===== src/rtl/adbg_or1k_bp_xtrig_if.sv =====
`default_nettype none
// +----------------------------------------------------------------------+
// | adbg_or1k_bp_xtrig_if : breakpoint / halt handshake signal bundle    |
// | Revision 1.0                                                         |
// +----------------------------------------------------------------------+
interface adbg_or1k_bp_xtrig_if #(
    parameter int NB_CORES = 4
);
    logic [NB_CORES-1:0]   core_bp_i;
    logic [NB_CORES-1:0]   core_halted_i;
    logic [NB_CORES-1:0]   stall_i;
    logic [NB_CORES-1:0]   xtrig_mask_i;
    logic [NB_CORES-1:0]   bp_o;
    logic [NB_CORES-1:0]   halt_req_o;
    logic [2*NB_CORES-1:0] cause_o;
    logic                  all_halted_o;

    modport master (
        output core_bp_i, core_halted_i, stall_i, xtrig_mask_i,
        input  bp_o, halt_req_o, cause_o, all_halted_o
    );

    modport slave (
        input  core_bp_i, core_halted_i, stall_i, xtrig_mask_i,
        output bp_o, halt_req_o, cause_o, all_halted_o
    );
endinterface
`default_nettype wire


===== src/rtl/adbg_or1k_bp_xtrig.sv =====
`default_nettype none
// +----------------------------------------------------------------------+
// | adbg_or1k_bp_xtrig : per-core breakpoint halt FSMs with cross-trigger|
// | Cross-trigger built only when ADBG_OR1K_XTRIG_EN is defined.         |
// | Revision 1.0                                                         |
// +----------------------------------------------------------------------+
module adbg_or1k_bp_xtrig #(
    parameter int NB_CORES = 4
) (
    input  wire logic             cpu_clk_i,
    input  wire logic             cpu_rstn_i,
    adbg_or1k_bp_xtrig_if.slave   bus
);

    localparam logic [1:0] ST_RUN         = 2'd0;
    localparam logic [1:0] ST_HALT_WAIT   = 2'd1;
    localparam logic [1:0] ST_HALTED      = 2'd2;
    localparam logic [1:0] ST_RESUME_WAIT = 2'd3;

    localparam logic [1:0] CAUSE_NONE  = 2'b00;
    localparam logic [1:0] CAUSE_BP    = 2'b01;
    localparam logic [1:0] CAUSE_XTRIG = 2'b10;
    localparam logic [1:0] CAUSE_STALL = 2'b11;

    logic [1:0]            state_q [NB_CORES];
    logic [1:0]            state_d [NB_CORES];
    logic [NB_CORES-1:0]   bp_prev_q;
    logic [NB_CORES-1:0]   bp_q, bp_d;
    logic [NB_CORES-1:0]   halt_req_q, halt_req_d;
    logic [2*NB_CORES-1:0] cause_q, cause_d;
    logic                  all_halted_q, all_halted_d;

    logic [NB_CORES-1:0]   eligible;
    logic [NB_CORES-1:0]   own_evt;
    logic [NB_CORES-1:0]   xtrig_evt;

    // A core already pulsing bp_o is on its way out of RUN and takes no new event.
    always_comb begin
        eligible = '0;
        for (int i = 0; i < NB_CORES; i++) begin
            eligible[i] = (state_q[i] == ST_RUN) && !bp_q[i];
        end
        own_evt = bus.core_bp_i & ~bp_prev_q & eligible;
    end

`ifdef ADBG_OR1K_XTRIG_EN
    always_comb begin
        xtrig_evt = '0;
        if (|(own_evt & bus.xtrig_mask_i)) begin
            xtrig_evt = bus.xtrig_mask_i & eligible & ~own_evt;
        end
    end
`else
    always_comb begin
        xtrig_evt = '0;
    end
`endif

    always_ff @(posedge cpu_clk_i or negedge cpu_rstn_i) begin
        if (!cpu_rstn_i) begin
            for (int i = 0; i < NB_CORES; i++) begin
                state_q[i] <= ST_RUN;
            end
        end else begin
            for (int i = 0; i < NB_CORES; i++) begin
                state_q[i] <= state_d[i];
            end
        end
    end

    always_comb begin
        for (int i = 0; i < NB_CORES; i++) begin
            state_d[i] = state_q[i];
            case (state_q[i])
                ST_RUN:         if (bp_q[i] || bus.stall_i[i])          state_d[i] = ST_HALT_WAIT;
                ST_HALT_WAIT:   if (bus.core_halted_i[i])               state_d[i] = ST_HALTED;
                ST_HALTED:      if (!bus.stall_i[i] && !bp_q[i])        state_d[i] = ST_RESUME_WAIT;
                ST_RESUME_WAIT: if (!bus.core_halted_i[i])              state_d[i] = ST_RUN;
                default:                                                state_d[i] = ST_RUN;
            endcase
        end
    end

    // Outputs are registered from the next state so they line up with state_q.
    always_comb begin
        bp_d         = own_evt | xtrig_evt;
        halt_req_d   = '0;
        cause_d      = cause_q;
        all_halted_d = 1'b1;
        for (int i = 0; i < NB_CORES; i++) begin
            halt_req_d[i] = (state_d[i] == ST_HALT_WAIT) || (state_d[i] == ST_HALTED);
            if (state_d[i] != ST_HALTED) begin
                all_halted_d = 1'b0;
            end
            if (own_evt[i]) begin
                cause_d[2*i +: 2] = CAUSE_BP;
            end else if (xtrig_evt[i]) begin
                cause_d[2*i +: 2] = CAUSE_XTRIG;
            end else if (eligible[i] && bus.stall_i[i]) begin
                cause_d[2*i +: 2] = CAUSE_STALL;
            end else if (state_q[i] == ST_RESUME_WAIT && state_d[i] == ST_RUN) begin
                cause_d[2*i +: 2] = CAUSE_NONE;
            end
        end
    end

    always_ff @(posedge cpu_clk_i or negedge cpu_rstn_i) begin
        if (!cpu_rstn_i) begin
            bp_prev_q    <= '0;
            bp_q         <= '0;
            halt_req_q   <= '0;
            cause_q      <= '0;
            all_halted_q <= 1'b0;
        end else begin
            bp_prev_q    <= bus.core_bp_i;
            bp_q         <= bp_d;
            halt_req_q   <= halt_req_d;
            cause_q      <= cause_d;
            all_halted_q <= all_halted_d;
        end
    end

    assign bus.bp_o         = bp_q;
    assign bus.halt_req_o   = halt_req_q;
    assign bus.cause_o      = cause_q;
    assign bus.all_halted_o = all_halted_q;

endmodule
`default_nettype wire


===== src/flat_wrapper.sv =====
// flat-port wrapper written by rule: the top's interface ports become plain ports
module adbg_or1k_bp_xtrig_flat 
#(
    parameter int NB_CORES = 4
)
  (cpu_clk_i, cpu_rstn_i, bus_core_bp_i, bus_core_halted_i, bus_stall_i, bus_xtrig_mask_i, bus_bp_o, bus_halt_req_o, bus_cause_o, bus_all_halted_o);
  adbg_or1k_bp_xtrig_if #(.NB_CORES(NB_CORES)) bus_i ();
  input  wire logic cpu_clk_i;
  input  wire logic cpu_rstn_i;
  input wire logic [$bits(bus_i.core_bp_i)-1:0] bus_core_bp_i;
  input wire logic [$bits(bus_i.core_halted_i)-1:0] bus_core_halted_i;
  input wire logic [$bits(bus_i.stall_i)-1:0] bus_stall_i;
  input wire logic [$bits(bus_i.xtrig_mask_i)-1:0] bus_xtrig_mask_i;
  output wire logic [$bits(bus_i.bp_o)-1:0] bus_bp_o;
  output wire logic [$bits(bus_i.halt_req_o)-1:0] bus_halt_req_o;
  output wire logic [$bits(bus_i.cause_o)-1:0] bus_cause_o;
  output wire logic [$bits(bus_i.all_halted_o)-1:0] bus_all_halted_o;
  assign bus_i.core_bp_i = bus_core_bp_i;
  assign bus_i.core_halted_i = bus_core_halted_i;
  assign bus_i.stall_i = bus_stall_i;
  assign bus_i.xtrig_mask_i = bus_xtrig_mask_i;
  assign bus_bp_o = bus_i.bp_o;
  assign bus_halt_req_o = bus_i.halt_req_o;
  assign bus_cause_o = bus_i.cause_o;
  assign bus_all_halted_o = bus_i.all_halted_o;
  adbg_or1k_bp_xtrig #(.NB_CORES(NB_CORES)) u_core (.cpu_clk_i(cpu_clk_i), .cpu_rstn_i(cpu_rstn_i), .bus(bus_i));
endmodule

===== config.mk =====
export PLATFORM = ihp-sg13g2
export DESIGN_NAME = adbg_or1k_bp_xtrig_flat
export DESIGN_NICKNAME = d
export VERILOG_FILES = /design/src/rtl/adbg_or1k_bp_xtrig_if.sv /design/src/rtl/adbg_or1k_bp_xtrig.sv /design/src/flat_wrapper.sv
export SDC_FILE = /design/constraint.sdc
export NUM_CORES = 1
export LEC_CHECK = 0
export BUFFER_PORTS_ARGS = -buffer_cell sg13g2_buf_4
export CORE_MARGIN = 20
export CORE_UTILIZATION = 46
export CTS_CLUSTER_SIZE = 4
export DETAILED_ROUTE_END_ITERATION = 10
export PLACE_DENSITY = 0.76
export SYNTH_ARGS = -nofsm -noshare
export SYNTH_HDL_FRONTEND = slang
export SYNTH_SLANG_ARGS = --single-unit

===== constraint.sdc =====
create_clock -name cpu_clk_i -period 0.8 [get_ports cpu_clk_i]
set_input_delay 0.08 -clock cpu_clk_i [delete_from_list [all_inputs] [get_ports cpu_clk_i]]
set_output_delay 0.08 -clock cpu_clk_i [all_outputs]
set_load 0.01 [all_outputs]

==> flow_summary.ini, run 1 <==
[floorplan]
initial_core_util_pct = 48.4
ioPinCount = 35
tapCellCount = 0
die_w_um = 107
die_h_um = 107
rows = 17
core-area_um2 = 4320
die_area_um2 = 11500

[sta]
min_period_over_period_pct = 94.6
skew_ns = 0.00425
fmax_mhz = 1320
relSlewSlack_pct = 93.7
slew_violations = 0
hold_ws_ns = 0.0603
drv_fanout = 0
worst_slew_pin_slew_ns = 0.158
setup_violations = 0
hold_violations = 0
post-route-min-period_ns = 0.757

[power]
power_density_nw_per_um2 = 1740
fin_total_pwr_mw = 4.87
p_leak_nw = 116
ir_worst_vdd_mv = 8.99

[yosys]
ys_warn_count = 1
netlist_instances = 93
syn_avg_cell_area_um2 = 22.5
synthesis.area_um2 = 2090
synth_nets = 111
seq_area_frac_synth_pct = 67.9
synth_cell_type_count = 13
ys_ff_latch = 29

[clock_tree]
root_buffer = buf_2
cts_buffers = 9
tritoncts = built
clk_latency_ns = 0.22
clk_pin_slew_ns = 0.05
max-clock-path-buffers = 2
htree_levels = 3
cts.sinks = 29

[placed_design]
port_buffers = 30
dp_hpwl_um = 2900
dpl.cell_count = 132
place.gp.congestion = 0.513

[setup_path]
worst_setup_path_end_kind = flop
required_ns = 0.89
start_kind = flop
critPathKind = flop to flop
crit_arrival_ns = 0.85
path_max_fanout = 5

[global_routing]
grt_usage_pct = 4.83
grt_pass1_wl_um = 5790
grt_pass1_vias = 957
grt.overflow.total = 0
grt_max_degree = 9
antenna_found_initial = 0

[layout]
drive_gt1_share_pct = 36.7
syn2layout_area_growth_pct = 34.1
finalNonFillerCells = 150
nNetsFinal = 167
n_antenna_cell = 0
fill_cells = 205

[route]
post-route-drc-count = 0
wirelength_um = 3710
antenna_left = 0
via_per_inst = 5.86
drt_pass1_iterations = 4
wl_per_cell_um = 24.7
dr_total_vias = 879
drtIter0Drc = 30

[min_path]
hp-class = primary input to asynchronous set/reset pin

[run]
maxCapViolations = 0

[outcome]
status = completed
report_power, final:
part | internal, mW | switching, mW
clock | 0.231 | 0.315
combinational | 0.768 | 0.569
sequential | 2.72 | 0.265
path summary, 6_finish.rpt:
| kind | start | end | slack [ns] | cells after the start |
|---|---|---|---|---|
| worst min-delay path | cpu_rstn_i | u_core.bp_prev_q[1]$_DFF_PN0_ | 0.06 | 1 |
| max in group asynchronous | cpu_rstn_i | u_core.bus.halt_req_o[0]$_DFF_PN0_ | 0.53 | 2 |
| worst max-delay path | u_core.state_q[2]$_DFF_PN0_ | u_core.bus.all_halted_o$_DFF_PN0_ | 0.04 | 4 |
| min in group cpu_clk_i | bus_stall_i[2] | u_core.bus.cause_o[5]$_DFFE_PN0P_ | 0.06 | 3 |
| worst max register to register | u_core.state_q[2]$_DFF_PN0_ | u_core.bus.all_halted_o$_DFF_PN0_ | 0.04 | 4 |
| worst min register to register | u_core.bus.cause_o[1]$_DFFE_PN0P_ | u_core.bus.cause_o[1]$_DFFE_PN0P_ | 0.32 | 2 |
critical path, stage by stage, from the launching register on:
cell and delay, ns:
dfrbpq_2 0.21, buf_1 0.09, o21ai_1 0.10, nand4_1 0.15, nor3_2 0.08
timing repair:
item | CTS | global route
hold endpoints to repair | 4 | 0
hold buffers | 4 | 0
setup endpoints to repair | 0 | 5
setup buffers | 0 | 2
gates resized for setup | 0 | 11
cell families after synthesis:
logic type | share of synthesized area (%)
compound gates | 8.67
simple gates | 17.1
xor+xnor | 2.78
flops | 67.9
mux | 3.56
stage by stage:
step / utilization [%] / setup WS, ns / area (µm²) / TNS (ns)
after global routing: 65.0 / -0.00788 / 2810 / -0.0123
after detailed placement: 60.1 / 0.0318 / 2590 / 0
after CTS: 63.9 / 0.00689 / 2760 / 0
after global placement: 60.1 / 0.0546 / 2590 / 0
after floorplan: - / 0.0984 / 2090 / 0
final: 65.0 / 0.0429 / 2810 / 0
registers in the layout, indices dropped and copies added, names as in the netlist:
name and count:
u_core.bus.bp_o 4, u_core.bus.all_halted_o 1, u_core.bus.halt_req_o 4, u_core.state_q 8
u_core.bus.cause_o 8, u_core.bp_prev_q 4
cell usage in the layout (no fill, tap or decap):
cell | Yosys | routed
and2_1 | 4 | 4
dfrbpq_1 | 29 | 23
nor3_1 | 6 | 5
nor3_2 | 3 | 4
nand2_1 | 8 | 6
dlygate4sd3_1 | 0 | 4
nor2b_1 | 8 | 8
buf_2 | 0 | 11
nand2_2 | 0 | 2
nand4_1 | 1 | 1
nand3b_1 | 6 | 6
buf_4 | 0 | 30
dfrbpq_2 | 0 | 6
mux2_1 | 3 | 3
buf_1 | 0 | 9
mux2_2 | 1 | 1
a21oi_1 | 8 | 7
o21ai_1 | 12 | 12
a21oi_2 | 0 | 1
inv_1 | 0 | 3
xor2_1 | 4 | 4
layout make-up:
| class | count | area (µm²) | share of cell area, % |
|---|---|---|---|
| Clock buffer | 9 | 81.6 | 2.91 |
| Clock inverter | 3 | 16.3 | 0.582 |
| Multi-Input combinational cell | 64 | 691 | 24.6 |
| Sequential cell | 29 | 1430 | 51.0 |
| Timing Repair Buffer | 45 | 584 | 20.8 |
cell usage after synthesis:
cell	count	area share [%]
a21oi_1	8	3.5
and2_1	4	1.7
dfrbpq_1	29	68
mux2_1	3	2.6
mux2_2	1	0.95
nand2_1	8	2.8
nand3b_1	6	3.6
nand4_1	1	0.52
nor2b_1	8	3.5
nor3_1	6	2.6
nor3_2	3	2.3
o21ai_1	12	5.2
xor2_1	4	2.8
routing by layer:
metal   wire, µm  vias up  GRT usage [%]
Metal5         0        -              0
Metal4        42        0              0
Metal3      1670        8           7.67
Metal2      2000      406           12.2
Metal1         -      465              -
No activity file was read; power rests on OpenSTA's default activity.
==> run 2, diff against run 1 <==
--- a/config.mk
+++ b/config.mk
@@ -8,9 +8,10 @@
 export BUFFER_PORTS_ARGS = -buffer_cell sg13g2_buf_4
 export CORE_MARGIN = 20
 export CORE_UTILIZATION = 46
-export CTS_CLUSTER_SIZE = 4
 export DETAILED_ROUTE_END_ITERATION = 10
+export MAX_ROUTING_LAYER = Metal4
 export PLACE_DENSITY = 0.76
+export SETUP_SLACK_MARGIN = 0.15
 export SYNTH_ARGS = -nofsm -noshare
 export SYNTH_HDL_FRONTEND = slang
 export SYNTH_SLANG_ARGS = --single-unit
==> run 2 against run 1 <==
- critical endpoint unchanged
- count of clock-buffer cells in the layout is 4 higher
- cell count up 9.3%
- die area is the same
- critical path depth unchanged
- sequential power increased by 2%
- largest power group unchanged
- largest cell class unchanged
- first-iteration DRC count shrank 43%
- clock skew grew 0.0065 ns
- final area rose by 7.9%
==> flow_summary.ini, run 2 (synthesized netlist as in run 1, its figures left out) <==
[outcome]
status = completed

[sta]
setup_violations = 0
slew_violations = 0
skew_ns = 0.0107
min_period_over_period_pct = 93.9
hold_violations = 0
rsz0062_at_grt = true
relSlewSlack_pct = 92.4
worst_slew_pin_slew_ns = 0.192
hold_ws_ns = 0.0330
tns_ns = 0
fmax_mhz = 1330
setup_slack_ns = 0.0490
post-route-min-period_ns = 0.751
drv_fanout = 0

[floorplan]
core-area_um2 = 4320
rows = 17
tapCellCount = 0
die_area_um2 = 11500
ioPinCount = 35
initial_core_util_pct = 48.4
die_h_um = 107
die_w_um = 107

[route]
dr_total_vias = 888
wirelength_um = 3830
antenna_left = 0
drtIter0Drc = 17
via_per_inst = 5.41
post-route-drc-count = 0
drt_pass1_iterations = 4
wl_per_cell_um = 23.4

[clock_tree]
clk_latency_ns = 0.24
cts_buffers = 9
tritoncts = built
root_buffer = buf_2
htree_levels = 3
clk_pin_slew_ns = 0.06
cts.sinks = 29
max-clock-path-buffers = 2

[placed_design]
dp_hpwl_um = 2560
port_buffers = 30
place.gp.congestion = 0.649
dp_slack_ns = 0.0686

[global_routing]
grt_usage_pct = 6.80
grt_pass1_vias = 925
grt_pass1_wl_um = 5740
grt.overflow.total = 0
grt_max_degree = 9
antenna_found_initial = 0

[setup_path]
reg2reg_depth = 4
rrSetupSlack_ns = 0.05
r2r-end = u_core.bus.all_halted_o$_DFF_PN0_
worst_setup_path_end_kind = flop
start_kind = flop
crit_arrival_ns = 0.86
critPathKind = flop to flop
r2r-start = u_core.state_q[4]$_DFF_PN0_
required_ns = 0.91
path_max_fanout = 6

[layout]
n_antenna_cell = 0
final_util_pct = 70.1
final_common_cell = buf_4
nNetsFinal = 177
layout.cells.most_common_list = 24 x buf_4, 20 x buf_1, 18 x dfrbpq_2
syn2layout_area_growth_pct = 44.7
drive_gt1_share_pct = 45.7

[power]
p_leak_nw = 104
power_density_nw_per_um2 = 1720
fin_total_pwr_mw = 5.22
ir_worst_vdd_mv = 17.0

[min_path]
hp-class = primary input to asynchronous set/reset pin

[run]
maxCapViolations = 0
==> run 2: worst max-delay path by stage <==
stage | startpoint | end | slack, ns | cells after the start
floorplan | u_core.bus.bp_o[1]$_DFF_PN0_ | u_core.bus.all_halted_o$_DFF_PN0_ | 0.13 | 4
global placement | u_core.state_q[2]$_DFF_PN0_ | u_core.bus.all_halted_o$_DFF_PN0_ | 0.07 | 4
detailed placement | u_core.state_q[3]$_DFF_PN0_ | u_core.bus.all_halted_o$_DFF_PN0_ | 0.07 | 4
CTS | u_core.bus.bp_o[1]$_DFF_PN0_ | u_core.bus.all_halted_o$_DFF_PN0_ | 0.07 | 4
global route | u_core.state_q[5]$_DFF_PN0_ | u_core.bus.cause_o[2]$_DFFE_PN0P_ | -0.01 | 4
finish | u_core.state_q[4]$_DFF_PN0_ | u_core.bus.all_halted_o$_DFF_PN0_ | 0.05 | 4
==> run 2: metrics by stage <==
stage,instances,instance area (µm²)
finish,164,3030
global route,164,3030
CTS,151,2840
detailed placement,127,2570
global placement,127,2570
floorplan,93,2100
==> run 2: critical path, stage by stage, from the launching register on <==
cell      delay (ns)
dfrbpq_2        0.21
buf_2           0.09
o21ai_1         0.10
nand4_1         0.15
nor3_2          0.08
==> run 2: repair_timing <==
action / in CTS / in global routing
pin swaps: 4 / 4
setup endpoints to repair: 14 / 29
hold endpoints to repair: 4 / 0
gates resized for setup: 9 / 21
hold buffers: 4 / 0
setup buffers: 4 / 13
==> run 2: cell type report <==
type	instances	area, µm²
flip-flops and latches	29	1450
fillers	206	1290
repair buffers	55	731
multi-input cells	64	715
clock buffers	13	111
clock inverters	3	16.3
==> run 2: routing by layer <==
metal   vias up  track usage, %  wire length [µm]
Metal5        -               -                 0
Metal4        0               0                19
Metal3        6            7.74              1600
Metal2      396            12.4              2220
Metal1      486               -                 -
==> run 2: where the power goes <==
part	internal, mW	switching (mW)
Sequential	2.77	0.298
Clock	0.287	0.350
Combinational	0.929	0.589
Total	3.98	1.24
==> run 3, diff against run 2 <==
--- a/config.mk
+++ b/config.mk
@@ -9,9 +9,9 @@
 export CORE_MARGIN = 20
 export CORE_UTILIZATION = 46
 export DETAILED_ROUTE_END_ITERATION = 10
-export MAX_ROUTING_LAYER = Metal4
 export PLACE_DENSITY = 0.76
 export SETUP_SLACK_MARGIN = 0.15
+export SKIP_CTS_REPAIR_TIMING = 1
 export SYNTH_ARGS = -nofsm -noshare
 export SYNTH_HDL_FRONTEND = slang
 export SYNTH_SLANG_ARGS = --single-unit
==> run 3 against run 2 <==
- utilization fell by 0.97 points
- first-iteration DRC count grew 110%
- clock skew about the same
- count of clock-buffer cells in the layout stayed put
- register-to-register slack about the same
- fmax shrank 0.83%
- global-route usage fell by 2.1 points
- via count decreased by 1.5%
- clock power is 1% lower
- sequential share of layout area up 0.55 points
- critical path depth unchanged
- largest cell class unchanged
- largest power group unchanged
==> flow_summary.ini, run 3 (synthesized netlist as in run 1, its figures left out) <==
[global_routing]
grt_max_degree = 9
grt.overflow.total = 0
grt_usage_pct = 4.71
grt_pass1_wl_um = 5510
antenna_found_initial = 0
grt_pass1_vias = 876

[sta]
min_period_over_period_pct = 94.7
fmax_mhz = 1320
slew_violations = 0
drv_fanout = 0
hold_violations = 0
setup_slack_ns = 0.0427
relSlewSlack_pct = 92.5
worst_slew_pin_slew_ns = 0.188
skew_ns = 0.0106
rsz0062_at_grt = true
setup_violations = 0
post-route-min-period_ns = 0.757

[floorplan]
ioPinCount = 35
die_w_um = 107
rows = 17
die_h_um = 107
initial_core_util_pct = 48.4
core-area_um2 = 4320
die_area_um2 = 11500
tapCellCount = 0

[layout]
syn2layout_area_growth_pct = 42.7
layout.cells.most_common_list = 25 x buf_4, 16 x dfrbpq_2, 14 x buf_1
final_cell_area_um2 = 2980
final_common_cell = buf_4
drive_gt1_share_pct = 44.9
nNetsFinal = 171
n_antenna_cell = 0

[clock_tree]
tritoncts = built
cts.sinks = 29
root_buffer = buf_2
htree_levels = 3
max-clock-path-buffers = 2
clk_latency_ns = 0.24
cts_buffers = 9
clk_pin_slew_ns = 0.06

[route]
wl_metal2_um = 2230
antenna_left = 0
drt_pass1_iterations = 4
drtIter0Drc = 36
wl_metal3_um = 1600
dr_total_vias = 875
via_per_inst = 5.54
wl_per_cell_um = 24.4
post-route-drc-count = 0
wl_metal4_um = 23
wirelength_um = 3850

[placed_design]
place.gp.congestion = 0.524
port_buffers = 30
dp_hpwl_um = 2560
postPlaceCellArea_um2 = 2570
dp_slack_ns = 0.0686

[power]
ir_worst_vdd_mv = 16.6
p_leak_nw = 109
pwr-share-seq_pct = 60.1
internal_power_mw = 3.90
power_density_nw_per_um2 = 1710
swShare_pct = 23.5
p_sw_mw = 1.20
p_comb_share_pct = 27.6
p_clk_share_pct = 12.3

[setup_path]
critPathKind = flop to flop
cp_slowest_stage_delay_ns = 0.20
required_ns = 0.91
start_kind = flop
path_cells = buf_4, nor3_1, and2_2, nand3b_1
worst_setup_path_end_kind = flop
worst_path_max_delay_cell = dfrbpq_2
crit_arrival_ns = 0.87
path_max_fanout = 3

[run]
maxCapViolations = 0

[outcome]
status = completed

[min_path]
hp-class = primary input to asynchronous set/reset pin
[run 3: power by group through the flow]
stage / sequential [mW] / combinational, mW / clock, mW
floorplan: 3.03 / 0.572 / 0
global placement: 3.00 / 1.17 / 0
detailed placement: 3.02 / 1.19 / 0
CTS: 2.99 / 1.20 / 0.647
global route: 3.11 / 1.54 / 0.731
finish: 3.06 / 1.41 / 0.629
[run 3: final timing paths]
kind,from,to,slack (ns),depth (start not counted)
setup / recovery,u_core.bus.bp_o[1]$_DFF_PN0_,u_core.bus.cause_o[2]$_DFFE_PN0P_,0.04,4
hold / removal,cpu_rstn_i,u_core.bp_prev_q[2]$_DFF_PN0_,0.03,1
setup reg to reg,u_core.bus.bp_o[1]$_DFF_PN0_,u_core.bus.cause_o[2]$_DFFE_PN0P_,0.04,4
hold reg to reg,u_core.bp_prev_q[0]$_DFF_PN0_,u_core.bus.bp_o[0]$_DFF_PN0_,0.31,2
max in group asynchronous,cpu_rstn_i,u_core.state_q[0]$_DFF_PN0_,0.50,2
min in group cpu_clk_i,bus_stall_i[0],u_core.bus.cause_o[1]$_DFFE_PN0P_,0.04,3
[run 3: cell type report]
class | instances | area, µm²
Clock buffer | 13 | 111
Clock inverter | 3 | 16.3
Fill cell | 194 | 1330
Multi-Input combinational cell | 64 | 708
Sequential cell | 29 | 1450
Timing Repair Buffer | 49 | 700
[run 3: stage by stage]
step           power, mW  setup TNS [ns]  std cells  util [%]  hold slack, ns
3_5_place_dp        4.21               0        127      59.5           0.175
3_3_place_gp        4.17               0        127      59.5           0.175
6_report            5.10               0        158      69.1          0.0334
5_1_grt             5.38         -0.0215        158      69.1         0.00551
2_1_floorplan       3.60               0         93         -           0.112
4_1_cts             4.84               0        143      62.4         -0.0831
[run 3: metal layers]
| layer | part of all wire, % | vias to the layer above | global-route usage, % |
|---|---|---|---|
| Metal4 | 0.60 | 0 | 0 |
| Metal3 | 42 | 8 | 7.45 |
| Metal5 | 0 | - | 0 |
| Metal1 | - | 476 | - |
| Metal2 | 58 | 391 | 12.0 |
[run 3: worst max-delay path, delay by kind of cell, from the launching register on]
family        cells  cell delay, ns
buf+inv           1            0.08
simple gates      3            0.35
flops             1            0.20
